This design was run with modified .lib files in place of the original ASAP7 PDK's. Gate delays, capacitances and power were changed (see the excerpt below), so these are not the results of the original ASAP7. The PDK's .lef, .gds and wire RC files are unchanged.

==> src/rtl/uc_pkg.sv <==
// Shared encodings for the gen-2 sequencer: opcodes, SYS subcodes, FSM states.
package uc_pkg;

    localparam logic [3:0] OP_SYS   = 4'h0;
    localparam logic [3:0] OP_LOAD  = 4'h1;
    localparam logic [3:0] OP_STORE = 4'h2;
    localparam logic [3:0] OP_JMP   = 4'h3;
    localparam logic [3:0] OP_BEQ   = 4'h4;
    localparam logic [3:0] OP_BC    = 4'h5;
    localparam logic [3:0] OP_IN    = 4'h6;
    localparam logic [3:0] OP_OUT   = 4'h7;

    localparam logic [3:0] SYS_NOP  = 4'h0;
    localparam logic [3:0] SYS_CALL = 4'h1;
    localparam logic [3:0] SYS_RET  = 4'h2;
    localparam logic [3:0] SYS_HALT = 4'h3;

    typedef enum logic [1:0] {
        ST_FETCH    = 2'd0,
        ST_EXECUTE  = 2'd1,
        ST_MEM_WAIT = 2'd2,
        ST_HALT     = 2'd3
    } state_t;

endpackage

==> src/rtl/uc_call_stack.sv <==
// Return-address LIFO. The caller never pushes when full nor pops when empty;
// r_sp counts occupied entries, so the top of stack is entry r_sp-1.
module uc_call_stack #(
    parameter int PC_W  = 12,
    parameter int DEPTH = 4
) (
    input  logic            clk,
    input  logic            arst_n,
    input  logic            push,
    input  logic            pop,
    input  logic [PC_W-1:0] push_data,
    output logic [PC_W-1:0] top,
    output logic            full,
    output logic            empty
);

    localparam int SPW = $clog2(DEPTH + 1);

    logic [PC_W-1:0] r_mem [DEPTH];
    logic [SPW-1:0]  r_sp;
    logic [PC_W-1:0] w_top;

    // Storage and pointer update; writes land in the slot just above the top.
    always_ff @(posedge clk or negedge arst_n) begin
        if (!arst_n) begin
            r_sp <= '0;
            for (int i = 0; i < DEPTH; i++) r_mem[i] <= '0;
        end else if (push) begin
            for (int i = 0; i < DEPTH; i++)
                if (r_sp == SPW'(i)) r_mem[i] <= push_data;
            r_sp <= r_sp + 1'b1;
        end else if (pop) begin
            r_sp <= r_sp - 1'b1;
        end
    end

    // Top-of-stack select without a narrowing index into r_mem.
    always_comb begin
        w_top = '0;
        for (int i = 0; i < DEPTH; i++)
            if (r_sp == SPW'(i + 1)) w_top = r_mem[i];
    end

    assign top   = w_top;
    assign full  = (r_sp == SPW'(DEPTH));
    assign empty = (r_sp == '0);

endmodule

==> src/rtl/control_unit_v2.sv <==
// Gen-2 microcontroller sequencer: FETCH latches the instruction and ALU operands,
// EXECUTE performs the op and registers every side effect, so strobes such as
// pc_load and out_valid appear for exactly one cycle after EXECUTE.
// SRAM handshake: sram_req (with we/addr/data) rises on entry to MEM_WAIT and stays
// stable until a cycle in MEM_WAIT sees sram_ready high; that edge completes the
// access and drops sram_req. sram_ready is never looked at outside MEM_WAIT.
module control_unit_v2 #(
    parameter int DATA_W      = 8,
    parameter int PC_W        = 12,
    parameter int STACK_DEPTH = 4,
    parameter int N_OUT       = 2
) (
    input  logic                    clk,
    input  logic                    arst_n,
    input  logic [15:0]             instruction,
    input  logic [PC_W-1:0]         pc_value,
    input  logic [DATA_W-1:0]       sram_read_data,
    input  logic                    sram_ready,
    input  logic [DATA_W-1:0]       alu_result,
    input  logic                    equal,
    input  logic                    carry_out,
    input  logic [DATA_W-1:0]       in_gpio,
    input  logic                    bootstrapping,
    output logic [2:0]              alu_opcode,
    output logic [DATA_W-1:0]       alu_a,
    output logic [DATA_W-1:0]       alu_b,
    output logic                    sram_req,
    output logic                    sram_write_en,
    output logic [7:0]              sram_addr,
    output logic [DATA_W-1:0]       sram_write_data,
    output logic                    pc_load,
    output logic [PC_W-1:0]         pc_next,
    output logic                    pc_inc,
    output logic [N_OUT*DATA_W-1:0] out_gpio,
    output logic [N_OUT-1:0]        out_valid,
    output logic [1:0]              state,
    output logic                    stack_err
);

    import uc_pkg::*;

    state_t                    r_state, w_state_nxt;
    logic [3:0]                r_op, r_dst, r_a, r_b;
    logic [DATA_W-1:0]         r_regs [16];
    logic [2:0]                r_alu_opcode;
    logic [DATA_W-1:0]         r_alu_a, r_alu_b;
    logic                      r_sram_req, r_sram_we;
    logic [7:0]                r_sram_addr;
    logic [DATA_W-1:0]         r_sram_wdata;
    logic                      r_pc_load;
    logic [PC_W-1:0]           r_pc_next;
    logic [N_OUT*DATA_W-1:0]   r_out_gpio;
    logic [N_OUT-1:0]          r_out_valid;
    logic                      r_stack_err;
    logic                      w_push, w_pop, w_stack_fault;
    logic                      w_full, w_empty;
    logic [PC_W-1:0]           w_top;

    uc_call_stack #(.PC_W(PC_W), .DEPTH(STACK_DEPTH)) u_stack (
        .clk       (clk),
        .arst_n    (arst_n),
        .push      (w_push),
        .pop       (w_pop),
        .push_data (pc_value),
        .top       (w_top),
        .full      (w_full),
        .empty     (w_empty)
    );

    // State register.
    always_ff @(posedge clk or negedge arst_n) begin
        if (!arst_n) r_state <= ST_FETCH;
        else         r_state <= w_state_nxt;
    end

    // Next state plus stack control; a stack fault parks the sequencer in HALT.
    always_comb begin
        w_state_nxt   = r_state;
        w_push        = 1'b0;
        w_pop         = 1'b0;
        w_stack_fault = 1'b0;
        case (r_state)
            ST_FETCH:   w_state_nxt = ST_EXECUTE;
            ST_EXECUTE: begin
                w_state_nxt = ST_FETCH;
                case (r_op)
                    OP_SYS: begin
                        case (r_dst)
                            SYS_CALL: begin
                                if (w_full) begin
                                    w_stack_fault = 1'b1;
                                    w_state_nxt   = ST_HALT;
                                end else begin
                                    w_push = 1'b1;
                                end
                            end
                            SYS_RET: begin
                                if (w_empty) begin
                                    w_stack_fault = 1'b1;
                                    w_state_nxt   = ST_HALT;
                                end else begin
                                    w_pop = 1'b1;
                                end
                            end
                            SYS_HALT: w_state_nxt = ST_HALT;
                            default:  ;
                        endcase
                    end
                    OP_LOAD, OP_STORE: w_state_nxt = ST_MEM_WAIT;
                    default: ;
                endcase
            end
            ST_MEM_WAIT: if (sram_ready) w_state_nxt = ST_FETCH;
            default:     w_state_nxt = ST_HALT;
        endcase
    end

    // Datapath: operand latch, register file writes and all registered outputs.
    always_ff @(posedge clk or negedge arst_n) begin
        if (!arst_n) begin
            r_op <= '0; r_dst <= '0; r_a <= '0; r_b <= '0;
            for (int i = 0; i < 16; i++) r_regs[i] <= '0;
            r_alu_opcode <= '0; r_alu_a <= '0; r_alu_b <= '0;
            r_sram_req <= 1'b0; r_sram_we <= 1'b0;
            r_sram_addr <= '0; r_sram_wdata <= '0;
            r_pc_load <= 1'b0; r_pc_next <= '0;
            r_out_gpio <= '0; r_out_valid <= '0;
            r_stack_err <= 1'b0;
        end else begin
            r_pc_load   <= 1'b0;
            r_out_valid <= '0;
            case (r_state)
                ST_FETCH: begin
                    r_op         <= instruction[15:12];
                    r_dst        <= instruction[11:8];
                    r_a          <= instruction[7:4];
                    r_b          <= instruction[3:0];
                    r_alu_opcode <= instruction[14:12];
                    r_alu_a      <= r_regs[instruction[7:4]];
                    r_alu_b      <= r_regs[instruction[3:0]];
                end
                ST_EXECUTE: begin
                    case (r_op)
                        OP_SYS: begin
                            if (w_push) begin
                                r_pc_next <= PC_W'({r_a, r_b});
                                r_pc_load <= 1'b1;
                            end
                            if (w_pop) begin
                                r_pc_next <= w_top;
                                r_pc_load <= 1'b1;
                            end
                            if (w_stack_fault) r_stack_err <= 1'b1;
                        end
                        OP_LOAD, OP_STORE: begin
                            r_sram_req   <= 1'b1;
                            r_sram_we    <= (r_op == OP_STORE);
                            r_sram_addr  <= {r_a, r_b};
                            r_sram_wdata <= r_regs[r_dst];
                        end
                        OP_JMP: begin
                            r_pc_next <= PC_W'({r_dst, r_a, r_b});
                            r_pc_load <= 1'b1;
                        end
                        OP_BEQ, OP_BC: begin
                            if ((r_op == OP_BEQ) ? equal : carry_out) begin
                                r_pc_next <= PC_W'({r_dst, r_a, r_b});
                                r_pc_load <= 1'b1;
                            end
                        end
                        OP_IN: r_regs[r_dst] <= bootstrapping ? DATA_W'({r_a, r_b}) : in_gpio;
                        OP_OUT: begin
                            for (int k = 0; k < N_OUT; k++) begin
                                if (r_b == 4'(k)) begin
                                    r_out_gpio[k*DATA_W +: DATA_W] <= r_regs[r_dst];
                                    r_out_valid[k]                 <= 1'b1;
                                end
                            end
                        end
                        default: r_regs[r_dst] <= alu_result;
                    endcase
                end
                ST_MEM_WAIT: begin
                    if (sram_ready) begin
                        r_sram_req <= 1'b0;
                        r_sram_we  <= 1'b0;
                        if (r_op == OP_LOAD) r_regs[r_dst] <= sram_read_data;
                    end
                end
                default: ;
            endcase
        end
    end

    assign alu_opcode      = r_alu_opcode;
    assign alu_a           = r_alu_a;
    assign alu_b           = r_alu_b;
    assign sram_req        = r_sram_req;
    assign sram_write_en   = r_sram_we;
    assign sram_addr       = r_sram_addr;
    assign sram_write_data = r_sram_wdata;
    assign pc_load         = r_pc_load;
    assign pc_next         = r_pc_next;
    assign pc_inc          = (r_state == ST_FETCH);
    assign out_gpio        = r_out_gpio;
    assign out_valid       = r_out_valid;
    assign state           = r_state;
    assign stack_err       = r_stack_err;

endmodule
==> config.mk <==
export PLATFORM = asap7
export DESIGN_NAME = control_unit_v2
export DESIGN_NICKNAME = d
export VERILOG_FILES = /design/src/rtl/uc_pkg.sv /design/src/rtl/uc_call_stack.sv /design/src/rtl/control_unit_v2.sv
export SDC_FILE = /design/constraint.sdc
export NUM_CORES = 1
export LEC_CHECK = 0
export BUFFER_PORTS_ARGS = -buffer_cell BUFx2_ASAP7_75t_R
export CAP_MARGIN = 5
export CORE_UTILIZATION = 46
export CORNER = WC
export CTS_CLUSTER_SIZE = 16
export DETAILED_ROUTE_END_ITERATION = 12
export PLACE_DENSITY = 0.65
export SLEW_MARGIN = 10
export SYNTH_ARGS = -nofsm -noshare
export SYNTH_HDL_FRONTEND = slang
export SYNTH_SLANG_ARGS = --single-unit
export WC_NLDM_LIB_FILES = /design/modified/asap7sc7p5t_AO_RVT_SS_nldm_211120.lib /design/modified/asap7sc7p5t_INVBUF_RVT_SS_nldm_220122.lib /design/modified/asap7sc7p5t_OA_RVT_SS_nldm_211120.lib /design/modified/asap7sc7p5t_SIMPLE_RVT_SS_nldm_211120.lib /design/modified/asap7sc7p5t_SEQ_RVT_SS_nldm_220123.lib
==> constraint.sdc <==
# times in ps, capacitances in fF
create_clock -name clk -period 1100 [get_ports clk]
set_input_delay 55 -clock clk [delete_from_list [all_inputs] [get_ports clk]]
set_output_delay 55 -clock clk [all_outputs]
set_load 3 [all_outputs]
==> asap7_excerpts/config.mk <==
# Excerpt of asap7/config.mk
# The design's config.mk overrides what is set with ?=.
export DONT_USE_CELLS          = *x1p*_ASAP7* *xp*_ASAP7*
export DONT_USE_CELLS          += SDF* ICG*
export IO_PLACER_H             ?= M4
export IO_PLACER_V             ?= M5
export PLACE_DENSITY ?= 0.60
export MIN_ROUTING_LAYER       ?= M2
export MIN_CLK_ROUTING_LAYER   ?= M4
export MAX_ROUTING_LAYER       ?= M7
==> asap7_excerpts/tech.lef <==
# Excerpt of asap7/lef/asap7_tech_1x_201209.lef
LAYER M2
  TYPE ROUTING ;
  DIRECTION HORIZONTAL ;
  WIDTH 0.018 ;
  PITCH 0.045 0.036 ;
END M2
LAYER M3
  TYPE ROUTING ;
  DIRECTION VERTICAL ;
  PITCH 0.036 ;
  WIDTH 0.018 ;
END M3
LAYER M4
  TYPE ROUTING ;
  DIRECTION HORIZONTAL ;
  PITCH 0.048 ;
  WIDTH 0.024 ;
END M4
LAYER M5
  TYPE ROUTING ;
  DIRECTION VERTICAL ;
  PITCH 0.048 ;
  WIDTH 0.024 ;
END M5
LAYER M6
  TYPE ROUTING ;
  DIRECTION HORIZONTAL ;
  PITCH 0.064 ;
  WIDTH 0.032 ;
END M6
LAYER M7
  TYPE ROUTING ;
  DIRECTION VERTICAL ;
  PITCH 0.064 ;
  WIDTH 0.032 ;
  TYPE ROUTING ;
  DIRECTION VERTICAL ;
END M7
# Excerpt of asap7/lef/asap7sc7p5t_28_R_1x_220121a.lef
SITE asap7sc7p5t
  CLASS CORE ;
  SIZE 0.054 BY 0.270 ;
END asap7sc7p5t
==> asap7_excerpts/setRC.tcl <==
# Excerpt of asap7/setRC.tcl
# Resistance in kohm and capacitance in fF, per um of wire. Final timing uses extracted values instead.
set_layer_rc -layer M2 -resistance 4.62311E-02 -capacitance 1.84542E-01
set_layer_rc -layer M3 -resistance 3.63251E-02 -capacitance 1.53955E-01
set_layer_rc -layer M4 -resistance 2.03083E-02 -capacitance 1.89434E-01
set_layer_rc -layer M5 -resistance 1.93005E-02 -capacitance 1.71593E-01
set_layer_rc -layer M6 -resistance 1.18619E-02 -capacitance 1.76146E-01
set_layer_rc -layer M7 -resistance 1.25311E-02 -capacitance 1.47030E-01
set_wire_rc -signal -resistance 3.23151E-02 -capacitance 1.73323E-01
set_wire_rc -clock -resistance 5.13971E-02 -capacitance 1.44549E-01
==> asap7_excerpts/modified/cells.lib <==
/* Modified .lib (not the original ASAP7 values) */
/* An excerpt, not the whole library; the values are the modified ones that the flow read. Cells:
   for some kinds of gate, the type with the most total area after synthesis of the first run. It
   also covers part of the worst setup path after synthesis of the first run. Some of that path's
   arcs have their delay table, with only the index points near the path's slews and loads. Where
   several tables fit an arc's edges, the slowest sets its delay; tables that set no delay on this
   path are left out. The other tables are samples, cut to their first index points. Units and
   nominal conditions, the same in each file, are given once. Everything else is left out. */
/* /design/modified/asap7sc7p5t_AO_RVT_SS_nldm_211120.lib (modified) */
library (asap7sc7p5t_AO_RVT_SS_nldm_211120) {
  delay_model : table_lookup;
  capacitive_load_unit (1,ff);
  leakage_power_unit : "1pW";
  time_unit : "1ps";
  voltage_unit : "1V";
  input_threshold_pct_fall : 50;
  input_threshold_pct_rise : 50;
  nom_voltage : 0.63;
  output_threshold_pct_fall : 50;
  output_threshold_pct_rise : 50;
  slew_lower_threshold_pct_fall : 10;
  slew_lower_threshold_pct_rise : 10;
  slew_upper_threshold_pct_fall : 90;
  slew_upper_threshold_pct_rise : 90;
  lu_table_template (delay_template_7x7_x1) {
    variable_1 : input_net_transition;
    variable_2 : total_output_net_capacitance;
  }
  power_lut_template (power_template_7x7_x1) {
    variable_1 : input_transition_time;
    variable_2 : total_output_net_capacitance;
  }
  cell (AO21x1_ASAP7_75t_R) {
    area : 0.08748;
    leakage_power () {
      value : 1818.95;
    }
    pin (Y) {
      direction : output;
      function : "(A1 * A2) + (B)";
      internal_power () {
        related_pin : "B";
        when : "(!A1 * !A2)";
        rise_power (power_template_7x7_x1) {
          index_1 ("5, 10");
          index_2 ("0.72, 1.44");
          values ( \
            "0.137062, 0.141558", \
            "0.133092, 0.137762" \
          );
        }
      }
    }
    pin (A1) {
      direction : input;
      capacitance : 0.658568;
    }
    pin (A2) {
      direction : input;
      capacitance : 0.676163;
    }
    pin (B) {
      direction : input;
      capacitance : 0.6773;
    }
  }
  cell (AO21x2_ASAP7_75t_R) {
    area : 0.10206;
    pin (Y) {
      direction : output;
      function : "(A1 * A2) + (B)";
      timing () {
        related_pin : "A2";
        timing_sense : positive_unate;
        timing_type : combinational;
        cell_rise (delay_template_7x7_x1) {
          index_1 ("40, 80, 160");
          index_2 ("2.88, 5.76");
          values ( \
            "80.2676, 97.7487", \
            "97.4445, 115.197", \
            "120.904, 139.271" \
          );
        }
      }
    }
    pin (A1) {
      direction : input;
      capacitance : 0.65914;
    }
    pin (A2) {
      direction : input;
      capacitance : 0.677998;
    }
    pin (B) {
      direction : input;
      capacitance : 0.678769;
    }
  }
}
/* /design/modified/asap7sc7p5t_INVBUF_RVT_SS_nldm_220122.lib (modified) */
library (asap7sc7p5t_INVBUF_RVT_SS_nldm_211120) {
  lu_table_template (delay_template_7x7_x1) {
    variable_1 : input_net_transition;
    variable_2 : total_output_net_capacitance;
  }
  cell (BUFx2_ASAP7_75t_R) {
    area : 0.0729;
    leakage_power () {
      value : 2131.07;
    }
    pin (Y) {
      direction : output;
      function : "A";
      timing () {
        related_pin : "A";
        timing_sense : positive_unate;
        timing_type : combinational;
        cell_rise (delay_template_7x7_x1) {
          index_1 ("20, 40, 80, 160");
          index_2 ("5.76, 11.52");
          values ( \
            "57.3951, 81.3184", \
            "66.1432, 89.9592", \
            "79.5415, 103.525", \
            "98.031, 122.159" \
          );
        }
      }
    }
    pin (A) {
      direction : input;
      capacitance : 0.71923;
    }
  }
  cell (INVx1_ASAP7_75t_R) {
    area : 0.04374;
    leakage_power () {
      value : 601.084;
    }
    pin (Y) {
      direction : output;
      function : "!A";
    }
    pin (A) {
      direction : input;
      capacitance : 0.654006;
    }
  }
  cell (INVx2_ASAP7_75t_R) {
    area : 0.05832;
    pin (Y) {
      direction : output;
      function : "!A";
      timing () {
        related_pin : "A";
        timing_sense : negative_unate;
        timing_type : combinational;
        cell_rise (delay_template_7x7_x1) {
          index_1 ("40, 80, 160");
          index_2 ("2.88, 5.76");
          values ( \
            "39.8456, 55.3317", \
            "53.3217, 75.1279", \
            "70.5621, 100.911" \
          );
        }
      }
    }
    pin (A) {
      direction : input;
      capacitance : 1.25358;
    }
  }
}
/* /design/modified/asap7sc7p5t_OA_RVT_SS_nldm_211120.lib (modified) */
library (asap7sc7p5t_OA_RVT_SS_nldm_211120) {
  lu_table_template (delay_template_7x7_x1) {
    variable_1 : input_net_transition;
    variable_2 : total_output_net_capacitance;
  }
  cell (OA211x2_ASAP7_75t_R) {
    area : 0.11664;
    leakage_power () {
      value : 1616.2;
    }
    pin (Y) {
      direction : output;
      function : "(A1 * B * C) + (A2 * B * C)";
    }
    pin (A1) {
      direction : input;
      capacitance : 0.597324;
    }
    pin (A2) {
      direction : input;
      capacitance : 0.635452;
    }
    pin (B) {
      direction : input;
      capacitance : 0.481723;
    }
    pin (C) {
      direction : input;
      capacitance : 0.495206;
    }
  }
  cell (OA21x2_ASAP7_75t_R) {
    area : 0.10206;
    pin (Y) {
      direction : output;
      function : "(A1 * B) + (A2 * B)";
      timing () {
        related_pin : "B";
        timing_sense : positive_unate;
        timing_type : combinational;
        when : "(A1 * !A2)";
        cell_rise (delay_template_7x7_x1) {
          index_1 ("20, 40, 80");
          index_2 ("1.44, 2.88");
          values ( \
            "44.7523, 52.1104", \
            "51.0381, 58.3919", \
            "61.5208, 69.089" \
          );
        }
      }
    }
    pin (A1) {
      direction : input;
      capacitance : 0.677167;
    }
    pin (A2) {
      direction : input;
      capacitance : 0.71666;
    }
    pin (B) {
      direction : input;
      capacitance : 0.701723;
    }
  }
}
/* /design/modified/asap7sc7p5t_SIMPLE_RVT_SS_nldm_211120.lib (modified) */
library (asap7sc7p5t_SIMPLE_RVT_SS_nldm_211120) {
  lu_table_template (delay_template_7x7_x1) {
    variable_1 : input_net_transition;
    variable_2 : total_output_net_capacitance;
  }
  power_lut_template (power_template_7x7_x1) {
    variable_1 : input_transition_time;
    variable_2 : total_output_net_capacitance;
  }
  cell (AND3x1_ASAP7_75t_R) {
    area : 0.08748;
    leakage_power () {
      value : 1055.46;
    }
    pin (Y) {
      direction : output;
      function : "(A * B * C)";
      timing () {
        related_pin : "A";
        timing_sense : positive_unate;
        timing_type : combinational;
        cell_rise (delay_template_7x7_x1) {
          index_1 ("40, 80, 160");
          index_2 ("0.72, 1.44");
          values ( \
            "45.2023, 51.4631", \
            "54.8419, 61.2741", \
            "68.701, 75.3" \
          );
        }
      }
    }
    pin (A) {
      direction : input;
      capacitance : 0.674862;
    }
    pin (B) {
      direction : input;
      capacitance : 0.628694;
    }
    pin (C) {
      direction : input;
      capacitance : 0.627722;
    }
  }
  cell (NAND2x1_ASAP7_75t_R) {
    area : 0.08748;
    leakage_power () {
      value : 907.711;
    }
    pin (Y) {
      direction : output;
      function : "(!A) + (!B)";
      timing () {
        related_pin : "A";
        timing_sense : negative_unate;
        timing_type : combinational;
        cell_rise (delay_template_7x7_x1) {
          index_1 ("5, 10, 20");
          index_2 ("0.72, 1.44, 2.88");
          values ( \
            "20.3799, 26.8421, 39.4941", \
            "22.6184, 29.1361, 41.8407", \
            "27.435, 33.9131, 46.6181" \
          );
        }
      }
      internal_power () {
        related_pin : "B";
        rise_power (power_template_7x7_x1) {
          index_1 ("5, 10");
          index_2 ("0.72, 1.44");
          values ( \
            "0.178059, 0.183629", \
            "0.170746, 0.17772" \
          );
        }
      }
    }
    pin (A) {
      direction : input;
      capacitance : 1.05438;
    }
    pin (B) {
      direction : input;
      capacitance : 1.05387;
    }
  }
  cell (NOR2x1_ASAP7_75t_R) {
    area : 0.08748;
    leakage_power () {
      value : 1109.07;
    }
    pin (Y) {
      direction : output;
      function : "(!A * !B)";
      timing () {
        related_pin : "A";
        timing_sense : negative_unate;
        timing_type : combinational;
        cell_rise (delay_template_7x7_x1) {
          index_1 ("5, 10, 20");
          index_2 ("0.72, 1.44, 2.88");
          values ( \
            "18.6859, 24.917, 37.2433", \
            "20.8729, 27.1503, 39.5272", \
            "24.6589, 30.9832, 43.4354" \
          );
        }
      }
    }
    pin (A) {
      direction : input;
      capacitance : 1.18466;
    }
    pin (B) {
      direction : input;
      capacitance : 1.20412;
    }
  }
  cell (OR4x1_ASAP7_75t_R) {
    area : 0.10206;
    leakage_power () {
      value : 805.701;
    }
    pin (Y) {
      direction : output;
      function : "(A) + (B) + (C) + (D)";
      timing () {
        related_pin : "A";
        timing_sense : positive_unate;
        timing_type : combinational;
        cell_rise (delay_template_7x7_x1) {
          index_1 ("5, 10, 20");
          index_2 ("0.72, 1.44");
          values ( \
            "34.6064, 43.3667", \
            "37.9706, 46.7324", \
            "44.3179, 53.098" \
          );
        }
      }
    }
    pin (A) {
      direction : input;
      capacitance : 0.614927;
    }
    pin (B) {
      direction : input;
      capacitance : 0.565967;
    }
    pin (C) {
      direction : input;
      capacitance : 0.561497;
    }
    pin (D) {
      direction : input;
      capacitance : 0.58269;
    }
  }
  cell (TIEHIx1_ASAP7_75t_R) {
    area : 0.04374;
    leakage_power () {
      value : 1.18495;
    }
    pin (H) {
      direction : output;
      function : "1";
    }
  }
  cell (XOR2x2_ASAP7_75t_R) {
    area : 0.16038;
    leakage_power () {
      value : 5036.04;
    }
    pin (Y) {
      direction : output;
      function : "(A * !B) + (!A * B)";
      timing () {
        related_pin : "A";
        timing_sense : positive_unate;
        timing_type : combinational;
        when : "!B";
        cell_rise (delay_template_7x7_x1) {
          index_1 ("5, 10");
          index_2 ("1.44, 2.88");
          values ( \
            "51.8346, 61.4154", \
            "54.1202, 63.6805" \
          );
        }
      }
    }
    pin (A) {
      direction : input;
      capacitance : 0.89809;
    }
    pin (B) {
      direction : input;
      capacitance : 0.955225;
    }
  }
}
/* /design/modified/asap7sc7p5t_SEQ_RVT_SS_nldm_220123.lib (modified) */
library (asap7sc7p5t_SEQ_RVT_SS_nldm_220123) {
  lu_table_template (delay_template_7x7) {
    variable_1 : input_net_transition;
    variable_2 : total_output_net_capacitance;
  }
  power_lut_template (passive_power_template_7x1) {
    variable_1 : input_transition_time;
  }
  cell (DFFASRHQNx1_ASAP7_75t_R) {
    area : 0.37908;
    leakage_power () {
      value : 4444.87;
    }
    pin (QN) {
      direction : output;
      function : "IQN";
      timing () {
        related_pin : "CLK";
        timing_sense : non_unate;
        timing_type : rising_edge;
        cell_fall (delay_template_7x7) {
          index_1 ("5, 10, 20");
          index_2 ("5.76, 11.52, 23.04");
          values ( \
            "211.555, 267.087, 365.939", \
            "214.686, 270.28, 369.036", \
            "220.963, 276.522, 375.389" \
          );
        }
      }
    }
    pin (CLK) {
      direction : input;
      capacitance : 0.451341;
      internal_power () {
        when : "(!D * !RESETN * !SETN * !QN)";
        rise_power (passive_power_template_7x1) {
          index_1 ("5, 10");
          values ( \
            "0.258967, 0.257049" \
          );
        }
      }
    }
    pin (D) {
      direction : input;
      capacitance : 0.548923;
    }
    pin (RESETN) {
      direction : input;
      capacitance : 0.732186;
    }
    pin (SETN) {
      direction : input;
      capacitance : 1.06747;
    }
    ff (IQN,IQNN) {
      clear : "!SETN";
      clocked_on : "CLK";
      next_state : "!D";
      preset : "!RESETN";
    }
  }
}
The following results are with the modified .lib, not the original.
# Word level (Yosys, flattened, before mapping)

Cells that the tools add are included.

Register bits: 266
Bits in latches: 0
Bits in writable memories: 0
ROM bits: 0
Input bits: 58
Word-level logic and storage cells: 156
Memories kept: 0

Add/subtract/negate cells: 2
Multiply operators: 0
Div/mod/pow operators: 0
Magnitude comparators: 4
Eq/ne operators: 23
Shift operators: 0
Mux-type cells: 63
Bitwise gates (word level): 3
Reductions and logical operators: 22

Operator list:

| cell               | number |
|---|---|
| $pmux 128 s2       | 2 |
| $bwmux 128         | 3 |
| $mux 128           | 2 |
| $bmux 8 s4         | 3 |
| $mux 12            | 7 |
| $mux 8             | 8 |
| $pmux 12 s3        | 1 |
| $demux 8 s4        | 1 |
| $mux 1             | 22 |
| $eq 4x2->1 const B | 4 |
| $eq 4x3->1 const B | 4 |
| $ge 5x5->1 const B | 3 |
| $not 4->5          | 3 |
| $eq 4x1->1 const B | 3 |
| $pmux 2 s3         | 2 |
| $reduce_and 3->1   | 4 |
| $mux 2             | 5 |
| $reduce_and 2->1   | 5 |
| $logic_not 4->1    | 2 |
| $ne 2x2->1 const B | 4 |
| $reduce_and 4->1   | 2 |
| $reduce_or 7->1    | 1 |
| $eq 3x2->1 const B | 2 |
| $mux 3             | 2 |
| other kinds (18)   | 22 |

# Longest topological paths before layout

Gate-level depths: netlist of the first run.

Depth in word-level cells: 9
Gate-level depth with buffers: 9
Gate-level depth less buffers: 5

# Cells and area by module

From an unflattened synthesis of the first run, not the netlist that was laid out.

Cells, all modules: 1858
Area, all modules: 261.930 sq um

Modules (own cells, without submodules):

| module          | instances | cells each | area an instance (sq um) |
|---|---|---|---|
| control_unit_v2 | 1         | 1621       | 224.794 |
| uc_call_stack   | 1         | 237        | 37.135 |

# Worst setup path before layout of the first run

OpenSTA, ideal clock, no wires.

Kind: reg2reg
Start: reg r_dst[0]
End: reg r_pc_next[0] (netlist: pc_next[0])
Library setup time: 62.7 ps
Arrival: 724.5 ps
Required time: 1037.3 ps
Slack: 312.9 ps
Stages on the path, launching flop included: 8
Path buffers: 2
Clock period less this slack: 787.1 ps
Cell sequence: DFFASRHQNx1 > INVx2 > AND3x1 > BUFx2 > AO21x2 > BUFx2 > AO221x1 > OA21x2

Word-level cells in the longest chain between the ends: 6
Elaborated cells between the ends (all ways): 12
Classes of those cells: eq/ne (3); mux (8); reduce/logical (1)

Ends and longest elaborated chain:

| element                                                                 | line                   | RTL |
|---|---|---|
| start: declaration                                                      | control_unit_v2.sv:43  | `logic [3:0] r_op, r_dst, r_a, r_b;` |
| start signal: assignment                                                | control_unit_v2.sv:135 | `r_dst <= instruction[11:8];` |
| $eq 4x2->1 / $eq 4x1->1 (equally long branches)                         | control_unit_v2.sv:88  | `case (r_dst)` |
| $mux 1                                                                  | control_unit_v2.sv:88  |  |
| $mux 1                                                                  | control_unit_v2.sv:86  | `case (r_op)` |
| $mux 1                                                                  | control_unit_v2.sv:82  | `case (r_state)` |
| $ne 3x1->1 (no source line) / $mux 12 (equally long branches)           | -                      |  |
| $reduce_and 4->1 (no source line) / $pmux 12 s3 (equally long branches) | -                      |  |
| end signal: assignment                                                  | control_unit_v2.sv:146 | `r_pc_next <= PC_W'({r_a, r_b});` |
| end signal: assignment                                                  | control_unit_v2.sv:150 | `r_pc_next <= w_top;` |
| end signal: assignment                                                  | control_unit_v2.sv:162 | `r_pc_next <= PC_W'({r_dst, r_a, r_b});` |
| end: declaration                                                        | control_unit_v2.sv:51  | `logic [PC_W-1:0] r_pc_next;` |

Several ways; a longest one is shown, not always the timed one.
A chain may end at the register's enable or synchronous reset.

# Worst setup path in the final report of the first run

Start: reg r_op[1]
End: reg r_regs[43] (netlist bit)

Word-level cells in the longest chain between the ends: 4
Elaborated cells between the ends (all ways): 14
Classes of those cells: eq/ne (9); mux (2); reduce/logical (3)

Ends and longest elaborated chain:

| element                                                 | line                   | RTL |
|---|---|---|
| start: declaration                                      | control_unit_v2.sv:43  |  |
| start signal: assignment                                | control_unit_v2.sv:134 | `r_op <= instruction[15:12];` |
| $eq 4x2->1 (tied with other cells)                      | control_unit_v2.sv:143 | `case (r_op)` |
| $reduce_or 7->1 (no source line)                        | -                      |  |
| $pmux 128 s2 / $ne 2x2->1 (equally long branches)       | -                      |  |
| $pmux 128 s2 / $reduce_and 4->1 (equally long branches) | -                      |  |
| end signal: indexed assignment                          | control_unit_v2.sv:171 | `OP_IN: r_regs[r_dst] <= bootstrapping ? DATA_W'({r_a, r_b}) : in_gpio;` |
| end signal: indexed assignment                          | control_unit_v2.sv:180 | `default: r_regs[r_dst] <= alu_result;` |
| end signal: indexed assignment                          | control_unit_v2.sv:187 | `if (r_op == OP_LOAD) r_regs[r_dst] <= sram_read_data;` |
| end: declaration                                        | control_unit_v2.sv:44  | `logic [DATA_W-1:0] r_regs [16];` |

Several ways; a longest one is shown, not always the timed one.

# The excerpt's cells in the synthesized netlist of the first run

Instances and area:

| library cell     | number | area of all instances (sq um) |
|---|---|---|
| DFFASRHQNx1      | 263    | 99.698 |
| AO21x1           | 274    | 23.970 |
| NAND2x1          | 207    | 18.108 |
| OA211x2          | 151    | 17.613 |
| OA21x2           | 159    | 16.228 |
| INVx1            | 217    | 9.492 |
| BUFx2            | 111    | 8.092 |
| NOR2x1           | 89     | 7.786 |
| OR4x1            | 49     | 5.001 |
| AND3x1           | 50     | 4.374 |
| AO21x2           | 9      | 0.919 |
| INVx2            | 8      | 0.467 |
| XOR2x2           | 1      | 0.160 |
| TIEHIx1          | 1      | 0.044 |
| other types (29) | 268    | 33.199 |
| all cells        | 1857   | 245.148 |

# Worst setup path after synthesis of the first run, arc by arc

OpenSTA, ideal clock, no wires.

Kind: reg2reg
Launch clock arrival: 0.0 ps

Arc by arc:

| library cell | arc     | edges      | input transition (ps) | output load (fF) | cell delay (ps) |
|---|---|---|---|---|---|
| DFFASRHQNx1  | CLK->QN | rise->fall | 0.0                   | 6.22             | 212.9 |
| INVx2        | A->Y    | fall->rise | 155.0                 | 5.63             | 97.9 |
| AND3x1       | A->Y    | rise->rise | 122.1                 | 0.72             | 62.1 |
| BUFx2        | A->Y    | rise->rise | 24.9                  | 6.30             | 61.7 |
| AO21x2       | A2->Y   | rise->rise | 64.1                  | 3.19             | 92.5 |
| BUFx2        | A->Y    | rise->rise | 55.3                  | 5.77             | 71.3 |
| AO221x1      | B2->Y   | rise->rise | 60.1                  | 0.70             | 79.9 |
| OA21x2       | B->Y    | rise->rise | 38.2                  | 0.55             | 45.9 |

Arrival: 724.5 ps
Required time: 1037.3 ps
Slack: 312.9 ps

The following results are with the modified .lib, not the original.
==> results.json, run 1 <==
{
  "clk_latency_ps": 193,
  "cp-startpoint": "r_op[1]",
  "p_int_mw": 1.05,
  "synthesis.area_um2": 245,
  "critPathLaunchType": "register",
  "ir_worst_vdd_uv": 2430,
  "p_seq_share_pct": 30.8,
  "routedWlPerCell_um": 2.84,
  "ctsHoldBuffers": 84,
  "max_freq_mhz": 960,
  "p_leak_nw": 2550,
  "fin_crit_ps": 1042,
  "start_util_pct": 46.3,
  "slew_viol_final": 0,
  "netlist_instances": 1857,
  "p_switching_uw": 666,
  "gp_congestion": 0.597,
  "holdPathStages": 5,
  "layout-drive-gt1-share_pct": 32.2,
  "viasPerCell": 8.26,
  "diodes": 0,
  "period_share_pct": 94.7,
  "powerDensity_nw_per_um2": 6170,
  "cts_sinks": 263,
  "hold_start": "instruction[15]",
  "cts-root-buf": "BUFx8",
  "required_ps": 1228,
  "fillCellCount": 2829,
  "grt_usage_pct": 12.6,
  "cts_setup_buffers": 0,
  "grt_pass1_wl_um": 10100,
  "rsz0062_at_grt": "no",
  "setup_violations": 0,
  "portBuffers": 129,
  "drc_errors": 0,
  "die_h_um": 25.1,
  "ys_ff_latch": 263,
  "wl_um": 6870,
  "grt_pass1_vias": 17400,
  "drt.antenna.violating_nets": 0,
  "vias": 20000,
  "hpwl_um": 4690,
  "finClkSkew_ps": 21.5,
  "maxCapViolCount": 0,
  "p_clk_share_pct": 12.6,
  "path_clk_slew_ps": 29,
  "r2r_setup_slack_ps": 58,
  "cp.arrival_ps": 1169,
  "nets": 2304,
  "yosys_warnings": 1,
  "htree_levels": 1,
  "ys.flop_type": "DFFASRHQNx1",
  "dieWidth_um": 25.1,
  "layout_commonest_cell": "AO21x1",
  "drt_iter0_drc": 681,
  "area_delta_synth_final_pct": 13.3,
  "cts_max_path_buffers": 3,
  "grt_max_degree": 106,
  "swShare_pct": 38.8,
  "rows": 85,
  "reg2reg_from": "r_op[1]",
  "path_class": "register to register",
  "dieArea_um2": 629,
  "grt_overflow": 0,
  "yosysSeqAreaShare_pct": 40.7,
  "core_um2": 529,
  "cts-buffers-inserted": 20,
  "io_pins": 130,
  "avgSynthCellArea_um2": 0.132,
  "min_to": "r_op[3]",
  "hp-class": "input port to register",
  "synthArstFlopShare_pct": 100,
  "cts_tree": "done",
  "final_cell_mix": "274 x AO21x1, 263 x DFFASRHQNx1, 263 x TIEHIx1",
  "tightest_slew_ps": 270,
  "cp_max_fo": 82,
  "outcome": "finished, final reports clean",
  "worst_setup_path_end_kind": "register",
  "pwr-share-comb_pct": 56.6,
  "fin_cells": 2416,
  "drtPass1Iterations": 4,
  "placed_cells": 2305,
  "synth.distinct_cells": 43,
  "r2r_cells": 6,
  "hold_violations": 0,
  "setup_tns_ps": 0,
  "slew_headroom_pct": 15.8,
  "r2r_end": "r_regs[43]"
}
[final cells by class]
class | instances | area (µm²) | share of cell area [%]
Multi-Input combinational cell | 1212 | 123 | 44.2
Sequential cell | 263 | 99.7 | 35.9
Timing Repair Buffer | 261 | 22.0 | 7.94
Tie cell | 263 | 11.5 | 4.14
Inverter | 225 | 10.0 | 3.62
Clock buffer | 20 | 5.98 | 2.15
Tap cell | 170 | 4.96 | 1.79
Clock inverter | 2 | 0.729 | 0.263
[how the worst max path moves through the flow]
stage / endpoint / cells past startpoint / slack [ps]
global route: r_regs[71] / 6 / 73
CTS: r_regs[71] / 6 / 130
finish: r_regs[43] / 6 / 58
global placement: r_regs[70] / 6 / 157
floorplan: pc_next[0] / 7 / 313
detailed placement: r_regs[71] / 6 / 151
[stage by stage]
step / area [µm²] / hold WS, ps / total power [mW] / utilization (%) / setup WS (ps)
detailed placement: 263 / 65.4 / 1.47 / 49.7 / 151
floorplan: 257 / 6.98 / 1.33 / - / 313
finish: 278 / 6.21 / 1.71 / 52.5 / 58.4
global route: 278 / 0.522 / 1.76 / 52.5 / 72.6
global placement: 263 / 65.4 / 1.46 / 49.7 / 157
CTS: 276 / 0.160 / 1.70 / 52.1 / 130
[synthesized netlist by cell type (all sizes together) (49+ instances only)]
library cell	count	area share, %
OA21	159	6.6
AND3	50	1.8
NOR2	90	3.2
NAND2	213	7.7
BUF	156	5.2
AND2	49	1.7
DFFASRHQN	263	41
OA211	151	7.2
INV	225	4.1
OR4	49	2.0
AO21	283	10
[registers in the layout, summed over array words and instances (netlist names)]
signal / count
alu_a: 8
alu_b: 8
out_gpio: 16
out_valid: 2
pc_load: 1
pc_next: 12
r_a: 4
r_b: 4
r_dst: 4
r_op: 4
r_regs: 128
sram_addr: 8
sram_req: 1
sram_write_data: 8
sram_write_en: 1
stack_err: 1
state: 2
u_stack.r_mem: 48
u_stack.r_sp: 3
[critical path: stages, from the launching register on]
cell and delay (ps):
DFFASRHQNx1 258, NOR2x2 138, AND2x2 69, OA222x2 77, BUFx10 85, NAND2x1 195, OA21x2 92
[power by group through the flow]
| stage | sequential, mW | clock (mW) | combinational, mW |
|---|---|---|---|
| global placement | 0.532 | 0 | 0.932 |
| global route | 0.533 | 0.224 | 1.00 |
| CTS | 0.527 | 0.217 | 0.954 |
| finish | 0.528 | 0.216 | 0.970 |
| floorplan | 0.516 | 0 | 0.817 |
| detailed placement | 0.532 | 0 | 0.938 |
[cells by family (layout without fill, tap and decap cells)]
logic type	Yosys count	in the layout	synth area share, %
AOI/OAI and AO/OA	720	720	31.7
and+or+nand+nor	491	491	18.3
buffers and inverters	381	508	9.24
xor gates and xnor gates	1	1	0.0654
other	1	263	0.0178
DFF	263	263	40.7
[routing by layer]
layer  up-vias  wire [µm]  global-route usage [%]
M1        6958          -                       -
M2       11200       2390                    30.5
M3        1644       3390                    25.8
M4         181        854                    2.44
M5           0        223                    2.69
M6           0          0                       0
M7           -          0                       0
(Power assumes the default switching activity.)
==> run 2, diff against run 1 <==
--- a/config.mk
+++ b/config.mk
@@ -15,5 +15,7 @@
 export SLEW_MARGIN = 10
 export SYNTH_ARGS = -nofsm -noshare
 export SYNTH_HDL_FRONTEND = slang
+export SYNTH_HIERARCHICAL = 1
+export SYNTH_MINIMUM_KEEP_SIZE = 0
 export SYNTH_SLANG_ARGS = --single-unit
 export WC_NLDM_LIB_FILES = /design/modified/asap7sc7p5t_AO_RVT_SS_nldm_211120.lib /design/modified/asap7sc7p5t_INVBUF_RVT_SS_nldm_220122.lib /design/modified/asap7sc7p5t_OA_RVT_SS_nldm_211120.lib /design/modified/asap7sc7p5t_SIMPLE_RVT_SS_nldm_211120.lib /design/modified/asap7sc7p5t_SEQ_RVT_SS_nldm_220123.lib
The following results are with the modified .lib, not the original.
==> results.json, run 2 <==
{
  "outcome": "finished, final reports clean",
  "yosys_warnings": 33,
  "path_clk_slew_ps": 30,
  "grt.busiest_layer": "M2",
  "drtPass1Iterations": 6,
  "maxCapViolCount": 0,
  "io_pins": 130,
  "period_share_pct": 91.2,
  "cts_tree": "done",
  "drc_errors": 0,
  "fin_cells": 2417,
  "grt_util_m3_pct": 24.0,
  "start_util_pct": 46.3,
  "grt_usage_pct": 12.5,
  "layout-drive-gt1-share_pct": 39.1,
  "gp_congestion": 0.602,
  "hp-class": "input port to register",
  "m4_usage_pct": 4.60,
  "synth.distinct_cells": 43,
  "final_core_util_pct": 51.9,
  "path_class": "register to register",
  "cp_max_fo": 24,
  "diodes": 0,
  "placed_cells": 2306,
  "ys.flop_type": "DFFASRHQNx1",
  "htree_levels": 1,
  "hold_violations": 0,
  "max_freq_mhz": 997,
  "ys_top_cells_by_area": "DFFASRHQNx1 38%, AO31x2 11%, OA211x2 6.8%",
  "fillCellCount": 2862,
  "cts_sinks": 263,
  "clk_latency_ps": 197,
  "setup_violations": 0,
  "slew_headroom_pct": 8.11,
  "nets": 2299,
  "cp.arrival_ps": 1148,
  "core_um2": 566,
  "grt_pass1_vias": 17500,
  "dieArea_um2": 669,
  "worst_setup_path_end_kind": "register",
  "drt.antenna.violating_nets": 0,
  "cts-buffers-inserted": 20,
  "powerDensity_nw_per_um2": 6060,
  "slew_viol_final": 0,
  "synth_top_area_share_pct": 38.1,
  "area_delta_synth_final_pct": 12.0,
  "hpwl_um": 4880,
  "rows": 88,
  "rsz0062_at_grt": "no",
  "cts_max_path_buffers": 3,
  "synth_common_cells": "263 x DFFASRHQNx1, 216 x INVx1, 182 x NAND2x1, 164 x AO21x1, 164 x OA21x2",
  "synthArstFlopShare_pct": 100,
  "tightest_slew_ps": 294,
  "viasPerCell": 8.44,
  "vias": 20400,
  "r2r_cells": 11,
  "ys_ff_latch": 263,
  "dieWidth_um": 25.9,
  "cts-root-buf": "BUFx8",
  "yosysTopAreaCell": "DFFASRHQNx1",
  "grt_overflow": 0,
  "grt_max_degree": 121,
  "avgSynthCellArea_um2": 0.141,
  "yosysSeqAreaShare_pct": 38.1,
  "critPathLaunchType": "register",
  "setup_tns_ps": 0,
  "required_ps": 1245,
  "drt_iter0_drc": 555,
  "total_power_mw": 1.78,
  "fin_crit_ps": 1003,
  "routedWlPerCell_um": 2.98,
  "grt_use_m2_pct": 31.3,
  "largest_reg_flops": 128,
  "finClkSkew_ps": 26.6,
  "netlist_instances": 1858,
  "grt_pass1_wl_um": 10500,
  "synthesis.area_um2": 262,
  "ir_worst_vdd_uv": 3890,
  "post-synth-top-count-cell": "DFFASRHQNx1",
  "final_cell_mix": "263 x DFFASRHQNx1, 263 x TIEHIx1, 243 x BUFx2",
  "die_h_um": 25.9,
  "p_leak_nw": 2650,
  "cts_setup_buffers": 0,
  "holdPathStages": 5,
  "wl_um": 7210,
  "largest_register": "r_regs",
  "portBuffers": 129
}
[run 2: cell count changes in the layout (fill, tap and decap cells not counted), moves of 16 or more]
cell / delta
AO21x1: -112
AO31x2: +122
AOI22x1: -17
NAND2x1: -25
OA221x2: +16
OA33x2: -16
OR3x1: +17
[run 2: layout make-up]
| cell class | instances | area (µm²) | area share, % |
|---|---|---|---|
| multi-input combinational | 1198 | 139 | 47.3 |
| sequential | 263 | 99.7 | 34.0 |
| timing repair buffer | 271 | 21.5 | 7.34 |
| tie | 263 | 11.5 | 3.92 |
| inverter | 224 | 10.0 | 3.41 |
| clock buffer | 20 | 5.98 | 2.04 |
| tap | 176 | 5.13 | 1.75 |
| clock inverter | 2 | 0.729 | 0.248 |
[run 2: kinds of logic (layout without fill, tap and decap cells)]
logic type / count (synthesis) / after routing / share of synthesized area, %
simple gates: 489 / 489 / 16.8
xor+xnor: 4 / 4 / 0.245
buf+inv: 395 / 517 / 8.92
other cells: 2 / 263 / 0.0334
flops: 263 / 263 / 38.1
compound gates: 705 / 705 / 35.9
[run 2: metrics by stage]
stage          hold WS, ps  area (µm²)  setup WS (ps)
4_1_cts              0.411         293           98.1
2_1_floorplan         6.98         273           69.6
5_1_grt              0.191         293           53.7
6_report              4.57         293           97.1
3_5_place_dp          80.8         280            156
3_3_place_gp          81.0         280            169
[run 2: path summary, 6_finish.rpt]
| check | slack (ps) | endpoint | start |
|---|---|---|---|
| max | 97 | u_stack/r_mem[7] | u_stack/r_sp[1] |
| min | 5 | r_dst[1] | instruction[9] |
| max reg2reg | 97 | u_stack/r_mem[7] | u_stack/r_sp[1] |
| min reg2reg | 184 | pc_next[4] | pc_next[4] |
| max in group asynchronous | 959 | out_valid[0] | arst_n |
| min in group asynchronous | 6 | alu_a[0] | arst_n |
[run 2: repair_timing]
action,CTS,global route
setup endpoints to repair,0,0
hold buffers,86,1
endpoints found under the hold margin,131,1
[run 2: routing by layer]
layer,wire [µm],share of wire [%],vias to the layer above
M7,5,0.069,-
M2,2650,37,11600
M3,3340,46,1676
M4,1100,15,96
M5,117,1.6,2
M1,-,-,7022
M6,0,0,2
[run 2: critical path, stage by stage (launching register included)]
cell and delay [ps]:
DFFASRHQNx1 178, INVx2 70, OR3x1 88, INVx1 61
INVx1 39, AND3x1 89, INVx2 47, OR4x1 118
BUFx3 99, NAND2x1 60, OA21x2 56, BUFx2 37
[run 2: power by group]
part / internal [mW] / switching (mW) / total, mW / leakage (nW)
logic: 0.503 / 0.550 / 1.05 / 1830
registers: 0.418 / 0.0857 / 0.504 / 665
clock network: 0.126 / 0.0917 / 0.218 / 153
